Note: the PDK is modified. The flow below ran on ASAP7 with modified .lib files, in which the cells' delays, pin capacitances and power were randomly rescaled. The results are therefore not those of the original ASAP7. The other PDK files (.lef, .gds, wire RC) are unchanged.

### src/rtl/fifo_rd_packer.sv
// Read-domain consumer of the async FIFO: absorbs the one-cycle read latency and
// packs Ratio narrow words per wide beat onto a valid/ready stream, with flush.
module fifo_rd_packer #(
    parameter int Width = 4,
    parameter int Ratio = 4,
    parameter int CntW  = 16
) (
    input  logic                     rclk,
    input  logic                     r_rst,
    input  logic                     fifo_empty,
    input  logic [Width-1:0]         fifo_rdata,
    output logic                     fifo_ren,
    input  logic                     flush,
    output logic [Width*Ratio-1:0]   out_data,
    output logic [Ratio-1:0]         out_keep,
    output logic                     out_valid,
    input  logic                     out_ready,
    output logic [CntW-1:0]          beat_cnt
);

    localparam int CW = $clog2(Ratio + 1);
    localparam int LW = (Ratio > 1) ? $clog2(Ratio) : 1;

    logic [CW-1:0]                 r_cnt;
    logic                          r_rd_pend;
    logic                          r_flush_pend;
    logic [Ratio-1:0][Width-1:0]   r_acc;
    logic [Ratio-1:0][Width-1:0]   r_out_data;
    logic [Ratio-1:0]              r_out_keep;
    logic                          r_out_valid;
    logic [CntW-1:0]               r_beat_cnt;

    logic [CW:0]                   w_fill;
    logic                          w_has_data;
    logic                          w_flush_req;
    logic                          w_slot_free;
    logic                          w_full;
    logic                          w_handoff;
    logic [LW-1:0]                 w_lane;
    logic [CW-1:0]                 w_cnt_base;
    logic [CW-1:0]                 w_cnt_nxt;
    logic [Ratio-1:0]              w_keep;
    logic [Ratio-1:0][Width-1:0]   w_beat;

    assign w_fill      = {1'b0, r_cnt} + (CW + 1)'(r_rd_pend);
    assign w_has_data  = (r_cnt != '0) | r_rd_pend;
    // A flush arriving with a word still in flight must stop further reads at once,
    // otherwise a fresh word would slip into the partial beat before it closes.
    assign w_flush_req = r_flush_pend | (flush & w_has_data);
    assign w_slot_free = ~r_out_valid | out_ready;
    assign w_full      = (r_cnt == CW'(Ratio));
    assign w_handoff   = w_slot_free &
                         (w_full | (w_flush_req & ~r_rd_pend & (r_cnt != '0)));

    assign fifo_ren    = r_rst & ~fifo_empty & ~w_flush_req & (w_fill < (CW + 1)'(Ratio));

    assign w_lane      = w_handoff ? '0 : r_cnt[LW-1:0];
    assign w_cnt_base  = w_handoff ? '0 : r_cnt;
    assign w_cnt_nxt   = w_cnt_base + CW'(r_rd_pend);

    always_comb begin
        w_keep = '0;
        w_beat = '0;
        for (int unsigned i = 0; i < Ratio; i++) begin
            w_keep[i] = (i < 32'(r_cnt));
            w_beat[i] = w_keep[i] ? r_acc[i] : '0;
        end
    end

    always_ff @(posedge rclk) begin
        if (r_rst && r_rd_pend) begin
            r_acc[w_lane] <= fifo_rdata;
        end
    end

    always_ff @(posedge rclk) begin
        if (!r_rst) begin
            r_cnt        <= '0;
            r_rd_pend    <= 1'b0;
            r_flush_pend <= 1'b0;
            r_out_data   <= '0;
            r_out_keep   <= '0;
            r_out_valid  <= 1'b0;
            r_beat_cnt   <= '0;
        end else begin
            r_rd_pend    <= fifo_ren;
            r_flush_pend <= w_flush_req & ~w_handoff;
            r_cnt        <= w_cnt_nxt;
            if (w_handoff) begin
                r_out_data  <= w_beat;
                r_out_keep  <= w_keep;
                r_out_valid <= 1'b1;
            end else if (out_ready) begin
                r_out_valid <= 1'b0;
            end
            if (r_out_valid && out_ready) begin
                r_beat_cnt <= r_beat_cnt + CntW'(1);
            end
        end
    end

    assign out_data  = r_out_data;
    assign out_keep  = r_out_keep;
    assign out_valid = r_out_valid;
    assign beat_cnt  = r_beat_cnt;

endmodule
### config.mk
export PLATFORM = asap7
export DESIGN_NAME = fifo_rd_packer
export DESIGN_NICKNAME = d
export VERILOG_FILES = /design/src/rtl/fifo_rd_packer.sv
export SDC_FILE = /design/constraint.sdc
export NUM_CORES = 1
export LEC_CHECK = 0
export ABC_AREA = 0
export BC_NLDM_LIB_FILES = /design/modified/asap7sc7p5t_AO_RVT_FF_nldm_211120.lib /design/modified/asap7sc7p5t_INVBUF_RVT_FF_nldm_220122.lib /design/modified/asap7sc7p5t_OA_RVT_FF_nldm_211120.lib /design/modified/asap7sc7p5t_SIMPLE_RVT_FF_nldm_211120.lib /design/modified/asap7sc7p5t_SEQ_RVT_FF_nldm_220123.lib
export BUFFER_PORTS_ARGS = -buffer_cell BUFx4_ASAP7_75t_R
export CAP_MARGIN = 0
export CORE_MARGIN = 3
export CORE_UTILIZATION = 50
export CORNER = BC
export CTS_BUF_LIST = BUFx8_ASAP7_75t_R
export CTS_CLUSTER_SIZE = 12
export DETAILED_ROUTE_END_ITERATION = 7
export GPL_ROUTABILITY_DRIVEN = 0
export PLACE_DENSITY = 0.8
export SLEW_MARGIN = 10
export SYNTH_ARGS = -nofsm -noshare
export SYNTH_HDL_FRONTEND = slang
export SYNTH_SLANG_ARGS = --single-unit
### constraint.sdc
# times in ps, capacitances in fF
create_clock -name rclk -period 126 [get_ports rclk]
set_input_delay 18.9 -clock rclk [delete_from_list [all_inputs] [get_ports rclk]]
set_output_delay 18.9 -clock rclk [all_outputs]
set_load 5 [all_outputs]
### asap7_excerpts/config.mk
# Excerpt of asap7/config.mk
# The design's config.mk overrides what is set with ?=.
export DONT_USE_CELLS          = *x1p*_ASAP7* *xp*_ASAP7*
export DONT_USE_CELLS          += SDF* ICG*
export IO_PLACER_H             ?= M4
export IO_PLACER_V             ?= M5
export MIN_ROUTING_LAYER       ?= M2
export MIN_CLK_ROUTING_LAYER   ?= M4
export MAX_ROUTING_LAYER       ?= M7
### asap7_excerpts/tech.lef
# Excerpt of asap7/lef/asap7_tech_1x_201209.lef
LAYER M2
  TYPE ROUTING ;
  DIRECTION HORIZONTAL ;
  WIDTH 0.018 ;
  PITCH 0.045 0.036 ;
END M2
LAYER M3
  TYPE ROUTING ;
  DIRECTION VERTICAL ;
  PITCH 0.036 ;
  WIDTH 0.018 ;
END M3
LAYER M4
  TYPE ROUTING ;
  DIRECTION HORIZONTAL ;
  PITCH 0.048 ;
  WIDTH 0.024 ;
END M4
LAYER M5
  TYPE ROUTING ;
  DIRECTION VERTICAL ;
  PITCH 0.048 ;
  WIDTH 0.024 ;
END M5
LAYER M6
  TYPE ROUTING ;
  DIRECTION HORIZONTAL ;
  PITCH 0.064 ;
  WIDTH 0.032 ;
END M6
LAYER M7
  TYPE ROUTING ;
  DIRECTION VERTICAL ;
  PITCH 0.064 ;
  WIDTH 0.032 ;
  TYPE ROUTING ;
  DIRECTION VERTICAL ;
END M7
# Excerpt of asap7/lef/asap7sc7p5t_28_R_1x_220121a.lef
SITE asap7sc7p5t
  CLASS CORE ;
  SIZE 0.054 BY 0.270 ;
END asap7sc7p5t
### asap7_excerpts/setRC.tcl
# Excerpt of asap7/setRC.tcl
# kohm/um and fF/um, for estimates until the routed wires are extracted.
set_layer_rc -layer M2 -resistance 4.62311E-02 -capacitance 1.84542E-01
set_layer_rc -layer M3 -resistance 3.63251E-02 -capacitance 1.53955E-01
set_layer_rc -layer M4 -resistance 2.03083E-02 -capacitance 1.89434E-01
set_layer_rc -layer M5 -resistance 1.93005E-02 -capacitance 1.71593E-01
set_layer_rc -layer M6 -resistance 1.18619E-02 -capacitance 1.76146E-01
set_layer_rc -layer M7 -resistance 1.25311E-02 -capacitance 1.47030E-01
set_wire_rc -signal -resistance 3.23151E-02 -capacitance 1.73323E-01
set_wire_rc -clock -resistance 5.13971E-02 -capacitance 1.44549E-01
### asap7_excerpts/modified/cells.lib
/* modified .lib (not the original values) */
/* An excerpt, not the whole library; the values are the modified ones that the flow read. Cells:
   for some kinds of gate, the type with the most instances after synthesis of run 1. Some cells of
   the worst setup path after synthesis of run 1 are included. Delay tables are given for some arcs
   of that path, cut to the rows and columns near its slews and loads. Further tables are examples,
   with their first few index points only. Units and nominal conditions, the same in each file, are
   given once. Other cells, attributes and tables are omitted. */
/* /design/modified/asap7sc7p5t_AO_RVT_FF_nldm_211120.lib (modified) */
library (asap7sc7p5t_AO_RVT_FF_nldm_211120) {
  delay_model : table_lookup;
  capacitive_load_unit (1,ff);
  leakage_power_unit : "1pW";
  time_unit : "1ps";
  voltage_unit : "1V";
  nom_voltage : 0.77;
  lu_table_template (delay_template_7x7_x1) {
    variable_1 : input_net_transition;
    variable_2 : total_output_net_capacitance;
  }
  power_lut_template (power_template_7x7_x1) {
    variable_1 : input_transition_time;
    variable_2 : total_output_net_capacitance;
  }
  cell (AO21x1_ASAP7_75t_R) {
    area : 0.08748;
    leakage_power () {
      value : 42.6479;
    }
    pin (Y) {
      direction : output;
      function : "(A1 * A2) + (B)";
      timing () {
        related_pin : "A1";
        timing_sense : positive_unate;
        timing_type : combinational;
        cell_rise (delay_template_7x7_x1) {
          index_1 ("5, 10, 20");
          index_2 ("0.72, 1.44, 2.88");
          values ( \
            "6.0297, 7.14204, 9.13443", \
            "6.45903, 7.5732, 9.56294", \
            "7.16988, 8.30442, 10.3153" \
          );
        }
      }
      internal_power () {
        related_pin : "B";
        when : "(!A1 * !A2)";
        rise_power (power_template_7x7_x1) {
          index_1 ("5, 10");
          index_2 ("0.72, 1.44");
          values ( \
            "0.0984048, 0.103034", \
            "0.0936798, 0.0974892" \
          );
        }
      }
    }
    pin (A1) {
      direction : input;
      capacitance : 0.76881;
      rise_capacitance : 0.76881;
      fall_capacitance : 0.75838;
    }
    pin (A2) {
      direction : input;
      capacitance : 0.786375;
      rise_capacitance : 0.786375;
      fall_capacitance : 0.786161;
    }
    pin (B) {
      direction : input;
      capacitance : 0.786734;
      rise_capacitance : 0.777254;
      fall_capacitance : 0.786734;
    }
  }
}
/* /design/modified/asap7sc7p5t_INVBUF_RVT_FF_nldm_220122.lib (modified) */
library (asap7sc7p5t_INVBUF_RVT_FF_nldm_211120) {
  lu_table_template (delay_template_7x7_x1) {
    variable_1 : input_net_transition;
    variable_2 : total_output_net_capacitance;
  }
  power_lut_template (power_template_7x7_x1) {
    variable_1 : input_transition_time;
    variable_2 : total_output_net_capacitance;
  }
  cell (BUFx2_ASAP7_75t_R) {
    area : 0.0729;
    leakage_power () {
      value : 94.8067;
    }
    pin (Y) {
      direction : output;
      function : "A";
      timing () {
        related_pin : "A";
        timing_sense : positive_unate;
        timing_type : combinational;
        cell_rise (delay_template_7x7_x1) {
          index_1 ("5, 10");
          index_2 ("1.44, 2.88");
          values ( \
            "9.62475, 11.3593", \
            "10.7812, 12.5114" \
          );
        }
      }
    }
    pin (A) {
      direction : input;
      capacitance : 0.646287;
      rise_capacitance : 0.646287;
      fall_capacitance : 0.645911;
    }
  }
  cell (INVx1_ASAP7_75t_R) {
    area : 0.04374;
    leakage_power () {
      value : 36.5301;
    }
    pin (Y) {
      direction : output;
      function : "!A";
      internal_power () {
        related_pin : "A";
        rise_power (power_template_7x7_x1) {
          index_1 ("5, 10");
          index_2 ("0.72, 1.44, 2.88");
          values ( \
            "0.146747, 0.151136, 0.154737", \
            "0.141292, 0.143934, 0.146607" \
          );
        }
      }
    }
    pin (A) {
      direction : input;
      capacitance : 0.587996;
      rise_capacitance : 0.587963;
      fall_capacitance : 0.587996;
    }
  }
  cell (INVx2_ASAP7_75t_R) {
    area : 0.05832;
    pin (Y) {
      direction : output;
      function : "!A";
      timing () {
        related_pin : "A";
        timing_sense : negative_unate;
        timing_type : combinational;
        cell_rise (delay_template_7x7_x1) {
          index_1 ("20, 40");
          index_2 ("5.76, 11.52");
          values ( \
            "14.4134, 21.3567", \
            "19.2557, 27.6125" \
          );
        }
      }
    }
    pin (A) {
      direction : input;
      capacitance : 1.13559;
      rise_capacitance : 1.13476;
      fall_capacitance : 1.13559;
    }
  }
}
/* /design/modified/asap7sc7p5t_OA_RVT_FF_nldm_211120.lib (modified) */
library (asap7sc7p5t_OA_RVT_FF_nldm_211120) {
  lu_table_template (delay_template_7x7_x1) {
    variable_1 : input_net_transition;
    variable_2 : total_output_net_capacitance;
  }
  cell (OA211x2_ASAP7_75t_R) {
    area : 0.11664;
    leakage_power () {
      value : 103.278;
    }
    pin (Y) {
      direction : output;
      function : "(A1 * B * C) + (A2 * B * C)";
      timing () {
        related_pin : "A2";
        timing_sense : positive_unate;
        timing_type : combinational;
        cell_rise (delay_template_7x7_x1) {
          index_1 ("10, 20");
          index_2 ("1.44, 2.88");
          values ( \
            "18.1016, 20.6763", \
            "20.6508, 23.208" \
          );
        }
      }
    }
    pin (A1) {
      direction : input;
      capacitance : 0.649399;
      rise_capacitance : 0.643967;
      fall_capacitance : 0.649399;
    }
    pin (A2) {
      direction : input;
      capacitance : 0.684503;
      rise_capacitance : 0.68408;
      fall_capacitance : 0.684503;
    }
    pin (B) {
      direction : input;
      capacitance : 0.52442;
      rise_capacitance : 0.52442;
      fall_capacitance : 0.516349;
    }
    pin (C) {
      direction : input;
      capacitance : 0.536713;
      rise_capacitance : 0.536713;
      fall_capacitance : 0.52697;
    }
  }
}
/* /design/modified/asap7sc7p5t_SIMPLE_RVT_FF_nldm_211120.lib (modified) */
library (asap7sc7p5t_SIMPLE_RVT_FF_nldm_250407) {
  lu_table_template (delay_template_7x7) {
    variable_1 : input_net_transition;
    variable_2 : total_output_net_capacitance;
  }
  cell (AND3x1_ASAP7_75t_R) {
    area : 0.08748;
    cell_leakage_power : 41.9135;
    leakage_power () {
      value : 41.9135;
    }
    pin (Y) {
      direction : output;
      function : "(A * B * C)";
      timing () {
        related_pin : "A";
        timing_sense : positive_unate;
        timing_type : combinational;
        cell_rise (delay_template_7x7) {
          index_1 ("10, 20, 40, 80");
          index_2 ("1.44, 2.88, 5.76");
          values ( \
            "18.5109, 22.6429, 30.0889", \
            "20.8801, 25.0251, 32.4669", \
            "24.0786, 28.3305, 35.9229", \
            "28.5999, 32.807, 40.3759" \
          );
        }
      }
    }
    pin (A) {
      direction : input;
      capacitance : 0.607589;
      rise_capacitance : 0.606752;
      fall_capacitance : 0.607589;
    }
    pin (B) {
      direction : input;
      capacitance : 0.569576;
      rise_capacitance : 0.569576;
      fall_capacitance : 0.559187;
    }
    pin (C) {
      direction : input;
      capacitance : 0.600238;
      rise_capacitance : 0.600238;
      fall_capacitance : 0.589135;
    }
  }
  cell (AND4x1_ASAP7_75t_R) {
    area : 0.10206;
    pin (Y) {
      direction : output;
      function : "(A * B * C * D)";
      timing () {
        related_pin : "B";
        timing_sense : positive_unate;
        timing_type : combinational;
        cell_rise (delay_template_7x7) {
          index_1 ("20, 40, 80");
          index_2 ("1.44, 2.88");
          values ( \
            "24.2697, 28.7638", \
            "27.232, 31.8226", \
            "31.6082, 36.2428" \
          );
        }
      }
    }
    pin (A) {
      direction : input;
      capacitance : 0.611559;
      rise_capacitance : 0.610441;
      fall_capacitance : 0.611559;
    }
    pin (B) {
      direction : input;
      capacitance : 0.570889;
      rise_capacitance : 0.570889;
      fall_capacitance : 0.561084;
    }
    pin (C) {
      direction : input;
      capacitance : 0.569263;
      rise_capacitance : 0.569263;
      fall_capacitance : 0.558588;
    }
    pin (D) {
      direction : input;
      capacitance : 0.585952;
      rise_capacitance : 0.585952;
      fall_capacitance : 0.574599;
    }
  }
  cell (NAND2x1_ASAP7_75t_R) {
    area : 0.08748;
    cell_leakage_power : 62.7996;
    leakage_power () {
      value : 62.7996;
    }
    pin (Y) {
      direction : output;
      function : "(!A) + (!B)";
      timing () {
        related_pin : "A";
        timing_sense : negative_unate;
        timing_type : combinational;
        cell_rise (delay_template_7x7) {
          index_1 ("5, 10");
          index_2 ("0.72, 1.44");
          values ( \
            "5.19581, 6.53732", \
            "6.29397, 7.64349" \
          );
        }
      }
    }
    pin (A) {
      direction : input;
      capacitance : 1.39188;
      rise_capacitance : 1.39188;
      fall_capacitance : 1.34845;
    }
    pin (B) {
      direction : input;
      capacitance : 1.39391;
      rise_capacitance : 1.39183;
      fall_capacitance : 1.39391;
    }
  }
  cell (NOR2x1_ASAP7_75t_R) {
    area : 0.08748;
    cell_leakage_power : 27.5237;
    leakage_power () {
      value : 27.5237;
    }
    pin (Y) {
      direction : output;
      function : "(!A * !B)";
      timing () {
        related_pin : "A";
        timing_sense : negative_unate;
        timing_type : combinational;
        cell_rise (delay_template_7x7) {
          index_1 ("5, 10, 20");
          index_2 ("0.72, 1.44");
          values ( \
            "4.39324, 5.61638", \
            "5.18236, 6.44454", \
            "6.199, 7.70387" \
          );
        }
      }
    }
    pin (A) {
      direction : input;
      capacitance : 1.07855;
      rise_capacitance : 1.04222;
      fall_capacitance : 1.07855;
    }
    pin (B) {
      direction : input;
      capacitance : 1.09315;
      rise_capacitance : 1.09315;
      fall_capacitance : 1.09121;
    }
  }
  cell (OR3x1_ASAP7_75t_R) {
    area : 0.08748;
    cell_leakage_power : 68.4383;
    leakage_power () {
      value : 68.4383;
    }
    pin (Y) {
      direction : output;
      function : "(A) + (B) + (C)";
      timing () {
        related_pin : "A";
        timing_sense : positive_unate;
        timing_type : combinational;
        cell_rise (delay_template_7x7) {
          index_1 ("5, 10, 20");
          index_2 ("0.72, 1.44, 2.88");
          values ( \
            "6.79016, 8.20495, 10.8567", \
            "7.7467, 9.16327, 11.8202", \
            "9.05325, 10.4902, 13.1835" \
          );
        }
      }
    }
    pin (A) {
      direction : input;
      capacitance : 0.764823;
      rise_capacitance : 0.764823;
      fall_capacitance : 0.763386;
    }
    pin (B) {
      direction : input;
      capacitance : 0.717429;
      rise_capacitance : 0.703708;
      fall_capacitance : 0.717429;
    }
    pin (C) {
      direction : input;
      capacitance : 0.756134;
      rise_capacitance : 0.740801;
      fall_capacitance : 0.756134;
    }
  }
  cell (XNOR2x2_ASAP7_75t_R) {
    area : 0.16038;
    cell_leakage_power : 100.337;
    leakage_power () {
      value : 100.337;
    }
    pin (Y) {
      direction : output;
      function : "(A * B) + (!A * !B)";
      timing () {
        related_pin : "A";
        timing_sense : non_unate;
        timing_type : combinational;
        cell_rise (delay_template_7x7) {
          index_1 ("5, 10");
          index_2 ("1.44, 2.88, 5.76");
          values ( \
            "13.0632, 14.4917, 17.0563", \
            "13.7911, 15.223, 17.785" \
          );
        }
      }
    }
    pin (A) {
      direction : input;
      capacitance : 1.12553;
      rise_capacitance : 1.11886;
      fall_capacitance : 1.12553;
    }
    pin (B) {
      direction : input;
      capacitance : 1.05491;
      rise_capacitance : 1.05491;
      fall_capacitance : 0.954946;
    }
  }
}
/* /design/modified/asap7sc7p5t_SEQ_RVT_FF_nldm_220123.lib (modified) */
library (asap7sc7p5t_SEQ_RVT_FF_nldm_220123) {
  lu_table_template (delay_template_7x7) {
    variable_1 : input_net_transition;
    variable_2 : total_output_net_capacitance;
  }
  power_lut_template (passive_power_template_7x1) {
    variable_1 : input_transition_time;
  }
  cell (DFFHQNx1_ASAP7_75t_R) {
    area : 0.2916;
    leakage_power () {
      value : 82.8839;
    }
    pin (QN) {
      direction : output;
      function : "IQN";
      timing () {
        related_pin : "CLK";
        timing_sense : non_unate;
        timing_type : rising_edge;
        cell_fall (delay_template_7x7) {
          index_1 ("5, 10, 20");
          index_2 ("2.88, 5.76");
          values ( \
            "37.8246, 45.8872", \
            "39.2165, 47.2781", \
            "41.6825, 49.7468" \
          );
        }
      }
    }
    pin (CLK) {
      direction : input;
      capacitance : 0.600311;
      rise_capacitance : 0.595066;
      fall_capacitance : 0.600311;
      internal_power () {
        when : "(!D * !QN)";
        fall_power (passive_power_template_7x1) {
          index_1 ("5, 10");
          values ( \
            "0.58395, 0.579237" \
          );
        }
      }
    }
    pin (D) {
      direction : input;
      capacitance : 0.714552;
      rise_capacitance : 0.714552;
      fall_capacitance : 0.712144;
    }
    ff (IQN,IQNN) {
      clocked_on : "CLK";
      next_state : "!D";
    }
  }
}
Results with the modified .lib:
-- Use of the excerpt's cells after synthesis of run 1
- instances and area (cell type ; number ; total area (um^2)):
    DFFHQNx1 ; 58 ; 16.913
    INVx1 ; 58 ; 2.537
    AO21x1 ; 29 ; 2.537
    NOR2x1 ; 22 ; 1.925
    AND3x1 ; 20 ; 1.750
    OA211x2 ; 15 ; 1.750
    BUFx2 ; 10 ; 0.729
    OR3x1 ; 9 ; 0.787
    NAND2x1 ; 6 ; 0.525
    XNOR2x2 ; 3 ; 0.481
    AND4x1 ; 3 ; 0.306
    INVx2 ; 1 ; 0.058
    types not in the excerpt (15) ; 64 ; 7.815
    total ; 298 ; 38.112

-- Worst setup path after synthesis of run 1, arc by arc
Ideal clock, no wire load.
- kind: reg2reg
- launch clock arrival: 0.0 ps
- arcs (cell type ; arc ; transitions ; slew at the input (ps) ; load (fF) ; cell delay (ps) ; output arrival (ps)):
    DFFHQNx1 ; CLK to QN ; rise to fall ; 0.0 ; 5.07 ; 42.6 ; 42.6
    INVx2 ; A to Y ; fall to rise ; 31.9 ; 7.38 ; 19.5 ; 62.1
    AND3x1 ; A to Y ; rise to rise ; 25.8 ; 4.19 ; 29.4 ; 91.4
    AND4x1 ; B to Y ; rise to rise ; 27.0 ; 2.02 ; 27.1 ; 118.6
    OA211x2 ; A2 to Y ; rise to rise ; 17.2 ; 0.71 ; 18.6 ; 137.2
- arrival: 137.2 ps
- required time: 112.2 ps
- setup slack: -25.0 ps

Results with the modified .lib:
==> metrics, run 1 <==
via/cell ratio ~6.4; per-cell routed wire length between 1.5 and 2 microns; Design Area, Final 53.6 sq um; LEAKAGE between 30 and 40 nW; count of different cell masters after synthesis 27; DRT M2 WL about 340 microns; WP data arrival approximately 140 ps; sequential area share after synthesis 44.4%; H-tree depth 3; DP Wirelength ~650 microns; fin. max-slew vios 0; num ports 47; Max-cap violations 0; Area Growth Syn to Fin 40.7%; Routed Antenna Nets 0; count of final hold-check violations 0; clock-pin slew on the worst setup and hold paths ~9.6 ps; Residual DRC 0; clk_skew between 2 and 2.5 ps; M4 WL post-DR 107 microns; clock buffer count from CTS 9; Vias 3035; DRT iter0 DRCs 94; clk buf depth 2; number of endpoints failing setup at the final stage 35; first-pass GRT wire length roughly 1400 microns; die width approximately 15 microns; worst relative slew slack between 80% and 90%; Mapped Cells 298; Yosys top cell area share 44.4%; Core Util, Final 73.7%; RSZ-0062 raised after global routing yes; fmax around 6.2 GHz; CP required around 110 ps; worst hold path class input pin to flip-flop; leading area contributor after synthesis DFFHQNx1; Yosys Warn Count 1; clk sink count a little under 60; leading post-synthesis cells by cell area DFFHQNx1 44%, AO21x1 6.7%, INVx1 6.7%; fraction of layout cells with a size suffix above 1 around 47%; CP Class flip-flop to output pin; pre-CTS setup slack -10.5 ps; Least-Margin Pin Slew about 37 ps; diodes inserted 0; Worst Path Max Fanout 2; kind of end point of the critical path output pin; vias in the first global route just under 3000; WL final between 900 and 1000 microns; CTS tree done; Initial Utilization 52.4%; port bufs 46; M3 WL ~440 microns; Congestion Overflow GR 0; pin count of the biggest net entering global routing 18; Clock Latency Late Sink around 30 ps; CTS root buf BUFx8; Total Routing Usage GR between 5 and 6%; fin crit period roughly 160 ps; syn_area_per_cell ~0.13 sq um; Rows 31; DIE AREA approximately 220 sq um; Final period util 129%; Startpoint Class flip-flop; Core ar. 72.8 sq um; maximum VDD drop roughly 0.012 V; Mapped Area approximately 38 sq um; total design power 1.64 mW; Nets between 400 and 500; fin worst setup slack -36.3 ps; die span in y 14.7 microns; count of TritonRoute iterations in the first routing pass 4; syn_nets 307; violated checks negative setup slack; outcome finished with violations; power per standard cell area between 30000 and 40000 nW/um^2; #FFs+latches synth 58; placed standard-cell area 48.0 sq um
-- flip-flops by register name (all words and copies together) (netlist names) --
signal and flops:
beat_cnt 16, out_data 16, r_acc 16, out_keep 4, r_cnt 3, out_valid 1, r_flush_pend 1, r_rd_pend 1
-- cell usage after synthesis --
master and number:
OA21x2 10, BUFx6f 3, DFFHQNx1 58, NAND2x1 6
OA31x2 1, XNOR2x2 3, NAND2x2 1, AND2x2 13
BUFx2 10, AND4x1 3, AND5x2 1, OR5x1 3
OA211x2 15, AO31x2 3, OR3x1 9, NOR2x1 22
OR2x2 4, OR3x4 1, AOI211x1 4, NOR3x1 2
INVx1 58, INVx2 1, AND3x1 20, AO32x1 8
AND5x1 4, OR4x1 6, AO21x1 29
-- placed cells by master, fill, tap and decap left out, drive strengths merged, types with 6 or more instances in the layout --
master and instances:
AND2 13, AND3 20, AO21 29, AO32 8, BUF 118, DFFHQN 58, INV 64, NAND2 7
NOR2 22, OA21 11, OA211 15, OR3 10, OR4 6
-- critical path, cell delays in order (launching register included) --
cell	delay (ps)
DFFHQNx1	37
AND4x1	23
OA21x2	15
AND5x1	24
BUFx5	14
-- what timing repair did --
| action | 4_1_cts | 5_1_grt |
|---|---|---|
| resized for setup | 21 | 15 |
| setup buffers | 12 | 8 |
| pin swaps | 22 | 11 |
| hold buffers | 4 | 0 |
| hold endpoints to repair | 11 | 0 |
| setup endpoints to repair | 40 | 55 |
| gates cloned | 1 | 0 |
-- layer usage --
metal	part of all wire (%)	GRT usage, %	vias up
M4	12	2.44	41
M7	0	0	-
M3	47	10.1	164
M5	3.9	1.83	0
M2	37	11.0	1604
M6	0	0	0
M1	-	-	1226
-- per-stage QoR --
stage               setup TNS (ps)  cells  hold slack [ps]
floorplan                    -88.7    298             16.9
global placement              -114    435             31.5
detailed placement            -163    435             31.5
CTS                           -480    468             7.72
global route                  -690    473             7.21
finish                        -617    473             8.25
-- worst paths after layout --
check                                   start           to  slack, ps  depth (start not counted)
worst max register to register       r_cnt[0]     r_cnt[2]        -29                          8
worst max-delay path                 r_cnt[0]     fifo_ren        -36                          4
worst min-delay path            fifo_rdata[1]     r_acc[5]          8                          3
worst min register to register    out_data[2]  out_data[2]         32                          1
-- cell families after synthesis --
| family | Yosys count | share of synthesized area (%) |
|---|---|---|
| AND/OR/NAND/NOR | 95 | 23.9 |
| flip-flops | 58 | 44.4 |
| buffers and inverters | 72 | 9.87 |
| XOR/XNOR | 3 | 1.26 |
| AO/OA/AOI/OAI | 70 | 20.6 |
-- layout make-up --
class                      count  area [sq um]
tap                           62          1.81
inverter                      59          2.77
clock inverter                 7          1.05
fill                         332          19.2
clock buffer                   9          1.57
timing repair buffer         109          11.3
sequential                    58          17.0
multi-input combinational    169          18.1
-- power breakdown --
| group | internal [mW] | switching, mW | total (mW) |
|---|---|---|---|
| Combinational | 0.140 | 0.133 | 0.273 |
| Clock | 0.362 | 0.334 | 0.696 |
| Sequential | 0.632 | 0.0389 | 0.671 |
(Power assumes the default switching activity.)
==> inputs of run 2 (changes only) <==
- SKIP_LAST_GASP: unset -> 1
Results with the modified .lib:
==> metrics, run 2 (synthesis gave the netlist of run 1 again) <==
outcome finished with violations; violated checks negative setup slack; kind of end point of the critical path output pin; die span in y between 10 and 15 microns; Residual DRC 0; clock-pin slew on the worst setup and hold paths about 9.6 ps; port bufs 46; Worst Path Max Fanout 2; H-tree depth 3; DIE AREA approximately 220 sq um; diodes inserted 0; Rows 31; fin. max-slew vios 0; CP Cell Sequence AND4x1, OA21x2, AND5x1, BUFx5; worst hold path class input pin to flip-flop; Max-cap violations 0; die width about 15 microns; clk buf depth 2; fillers approximately 340; DP Wirelength around 650 microns; power per standard cell area around 31000 nW/um^2; CP required between 100 and 150 ps; count of final hold-check violations 0; Area Growth Syn to Fin 40.5%; Startpoint Class flip-flop; Vias 3084; placed standard-cell area ~48 sq um; count of TritonRoute iterations in the first routing pass 4; CP Class flip-flop to output pin; worst relative slew slack between 80 and 90%; fin crit period about 160 ps; pin count of the biggest net entering global routing 18; Worst Hold Launch fifo_rdata[1]; via/cell ratio 6.48; M3 WL around 430 microns; fin worst setup slack -35.9 ps; LEAKAGE around 34 nW; Routed Antenna Nets 0; Core ar. between 70 and 80 sq um; num ports 47; Layout Cells excl Fill 476; placed insts approximately 440; clock buffer count from CTS 9; DRT M2 WL about 340 microns; Crit-path slowest cell DFFHQNx2; WP data arrival ~140 ps; Initial Utilization between 50% and 60%; clk sink count between 50 and 60; Nets roughly 420; CTS tree done; clk_skew slightly above 2 ps; Critical path origin r_cnt[2]; maximum VDD drop roughly 0.012 V; M4 WL post-DR 117 microns; Least-Margin Pin Slew 37.3 ps; CTS root buf BUFx8; fmax just over 6 GHz; R2R Path Start r_cnt[0]; number of endpoints failing setup at the final stage 37; per-cell routed wire length 1.95 microns; first-pass GRT wire length roughly 1400 microns; Design Area, Final approximately 54 sq um; Clock Latency Late Sink 30 ps; reg2reg path depth 8; vias in the first global route about 2900; hold depth 3; DRT iter0 DRCs 80; RSZ-0062 raised after global routing yes; fraction of layout cells with a size suffix above 1 between 40% and 50%; Worst path max stage delay around 37 ps; Total Routing Usage GR under 10%; Congestion Overflow GR 0; Final period util 128%; WL final between 900 and 1000 microns; commonest cells after routing, fill and taps aside 55 x DFFHQNx1, 51 x INVx1, 45 x BUFx3; commonest non-fill, non-tap cell in the layout DFFHQNx1
[run 2: changes by cell type in the layout (fill, tap and decap cells not counted)]
cell    change
INVx3       -2
INVx2       +2
BUFx6f      -3
AND5x1      +1
BUFx4f      +2
BUFx3       +4
AND5x2      -1
[run 2: metal layers]
metal | track usage [%] | vias to the layer above | part of all wire (%)
M2 | 10.9 | 1627 | 36
M6 | 0 | 0 | 0
M1 | - | 1232 | -
M7 | 0 | - | 0
M4 | 2.39 | 45 | 13
M3 | 9.97 | 180 | 47
M5 | 1.83 | 0 | 4.3
[run 2: cell type report]
type / count / area [sq um] / share of cell area, %
inverters: 59 / 2.74 / 5.12
clock buffers: 9 / 1.57 / 2.94
multi-input cells: 169 / 17.9 / 33.5
well taps: 62 / 1.81 / 3.38
clock inverters: 7 / 1.05 / 1.96
flip-flops and latches: 58 / 17.0 / 31.7
repair buffers: 112 / 11.5 / 21.4
[run 2: per-stage QoR]
| stage | hold WS (ps) | power, mW | utilization (%) | worst slack, ps | setup TNS (ps) |
|---|---|---|---|---|---|
| global placement | 31.5 | 0.918 | 66.0 | -8.94 | -114 |
| finish | 8.23 | 1.64 | 73.6 | -35.9 | -618 |
| floorplan | 16.9 | 0.855 | - | -13.6 | -88.7 |
| global route | 7.22 | 1.69 | 73.6 | -39.3 | -713 |
| CTS | 7.72 | 1.63 | 72.4 | -36.3 | -483 |
| detailed placement | 31.5 | 0.922 | 66.0 | -10.5 | -163 |
[run 2: power by group]
part           leakage [nW]  internal, mW  switching (mW)
clock network          2.03         0.362           0.333
registers              5.11         0.632          0.0387
logic                  26.9         0.145           0.134
[run 2: path summary, 6_finish.rpt]
path                       to  slack, ps
setup reg to reg     r_cnt[2]        -27
hold / removal       r_acc[5]          8
hold reg to reg   out_data[2]         32
setup / recovery     fifo_ren        -36
[run 2: critical path: cells and delay by family (launching register included)]
kind | cells | cell delay [ps]
buffers and inverters | 1 | 14
AND/OR/NAND/NOR | 2 | 46
AO/OA/AOI/OAI | 1 | 15
flip-flops | 1 | 37
[run 2: repair_timing]
item / 4_1_cts / 5_1_grt
setup endpoints to repair: 40 / 50
hold endpoints to repair: 11 / 0
hold buffers: 4 / 0
setup buffers: 12 / 10
pin swaps: 18 / 11
gates cloned: 1 / 0
resized for setup: 18 / 11
==> inputs of run 3 (changes only) <==
- PLACE_DENSITY: 0.8 -> 0.73
- clock period: 126 -> 210 ps (I/O delays scaled with it)
Results with the modified .lib:
==> metrics, run 3 (synthesis gave the netlist of run 1 again) <==
outcome finished, final reports clean; Total Routing Usage GR approximately 4.6%; clk sink count 58; number of endpoints failing setup at the final stage 0; GRT busiest layer M2; commonest cells after routing, fill and taps aside 61 x INVx1, 58 x DFFHQNx1, 46 x BUFx4; TNS Setup 0 ps; M4 WL post-DR roughly 90 microns; Routed Antenna Nets 0; Hold Buf Count CTS 0; CTS tree done; clk_skew roughly 1.8 ps; CP Class flip-flop to output pin; H-tree depth 3; total design power about 910 uW; vias in the first global route about 2600; PostCTS Resize Cnt 0; M2 GRT Util about a tenth; worst relative slew slack around 80%; M4 GRT Util under 10%; Startpoint Class flip-flop; DRT M2 WL approximately 310 microns; diodes inserted 0; clock-pin slew on the worst setup and hold paths roughly 8.7 ps; DP Wirelength approximately 580 microns; flop2flop setup slack 62 ps; Reg-to-Reg End beat_cnt[14]; Core ar. ~73 sq um; end point of the critical path fifo_ren; count of final hold-check violations 0; WP data arrival about 170 ps; Final period util about 94%; num ports 47; Area Growth Syn to Fin 19.9%; via/cell ratio 6.55; CTS root buf BUFx8; R2R Path Start out_valid; clock buffer count from CTS 9; Critical path origin r_rd_pend; worst hold path class input pin to flip-flop; power per standard cell area 19900 nW/um^2; Vias approximately 2700; commonest non-fill, non-tap cell in the layout INVx1; M3 Use GR ~8.2%; Initial Utilization between 50 and 60%; pin count of the biggest net entering global routing between 40 and 50; die span in y about 15 microns; fraction of layout cells with a size suffix above 1 32.9%; DRT iter0 DRCs 59; RSZ-0062 raised after global routing no; Congestion Overflow GR 0; port bufs 46; count of TritonRoute iterations in the first routing pass 3; Post-CTS Setup Bufs 0; Worst Path Max Fanout 7; fin. max-slew vios 0; Least-Margin Pin Slew between 60 and 70 ps; fin crit period slightly below 200 ps; WL final ~800 microns; M3 WL roughly 350 microns; Clock Latency Late Sink about 30 ps; CP required 179 ps; Residual DRC 0; Nets roughly 350; DIE AREA 217 sq um; per-cell routed wire length 1.94 microns; LEAKAGE about 23 nW; fmax roughly 5 GHz; Rows 31; kind of end point of the critical path output pin; die width 14.7 microns; maximum VDD drop 0.00521 V; Max-cap violations 0; reg2reg path depth 4; clk buf depth 2; first-pass GRT wire length approximately 1200 microns
==> run 3: changes by cell type in the layout (fill, tap and decap cells not counted), moves of 2 or more <==
cell          delta
AND3x1           +2
BUFx2            -4
BUFx3           -42
BUFx4            +5
BUFx4f           -4
BUFx6f          -17
CKINVDCx5p33     -2
DFFHQNx1         +3
DFFHQNx2         -3
INVx1           +10
INVx2            -3
INVx3            -3
==> run 3: critical path, cell delays in order (launching register included) <==
cell and delay (ps):
DFFHQNx1 48, AND4x1 26, OA21x2 17, AND5x1 28
BUFx4 16
==> run 3: how the worst min path moves through the flow <==
stage	cells after the start	endpoint	slack, ps	startpoint
2_1_floorplan	1	r_acc[0]	30	fifo_rdata[0]
3_3_place_gp	1	out_data[1]	31	out_data[1]
3_5_place_dp	1	out_data[1]	32	out_data[1]
4_1_cts	2	r_acc[4]	12	fifo_rdata[0]
5_1_grt	2	r_acc[5]	11	fifo_rdata[1]
6_report	2	r_acc[4]	12	fifo_rdata[0]
==> run 3: metal layers <==
metal  vias to the layer above  share of wire, %
M1                        1102                 -
M2                        1421                39
M3                         136                44
M4                          38                11
M5                           0               5.9
M6                           0                 0
M7                           -                 0
==> run 3: layout make-up <==
type,instances,area (sq um)
fill,408,27.1
multi-input combinational,168,17.4
sequential,58,16.9
timing repair buffer,49,4.96
inverter,59,2.60
tap,62,1.81
clock buffer,9,1.57
clock inverter,7,0.408
==> run 3: report_power, final <==
group          internal (mW)  switching [mW]
registers              0.380          0.0234
logic                 0.0548          0.0668
clock network          0.206           0.176
==> run 3: stage by stage <==
step	util [%]	area, sq um	std cells	setup slack, ps	hold WS, ps
3_3_place_gp	60.1	43.7	396	47.5	31.4
2_1_floorplan	-	38.1	298	56.4	29.5
4_1_cts	62.8	45.7	412	13.9	11.6
5_1_grt	62.8	45.7	412	9.49	11.1
6_report	62.8	45.7	412	13.0	12.1
3_5_place_dp	60.1	43.7	396	46.2	31.9
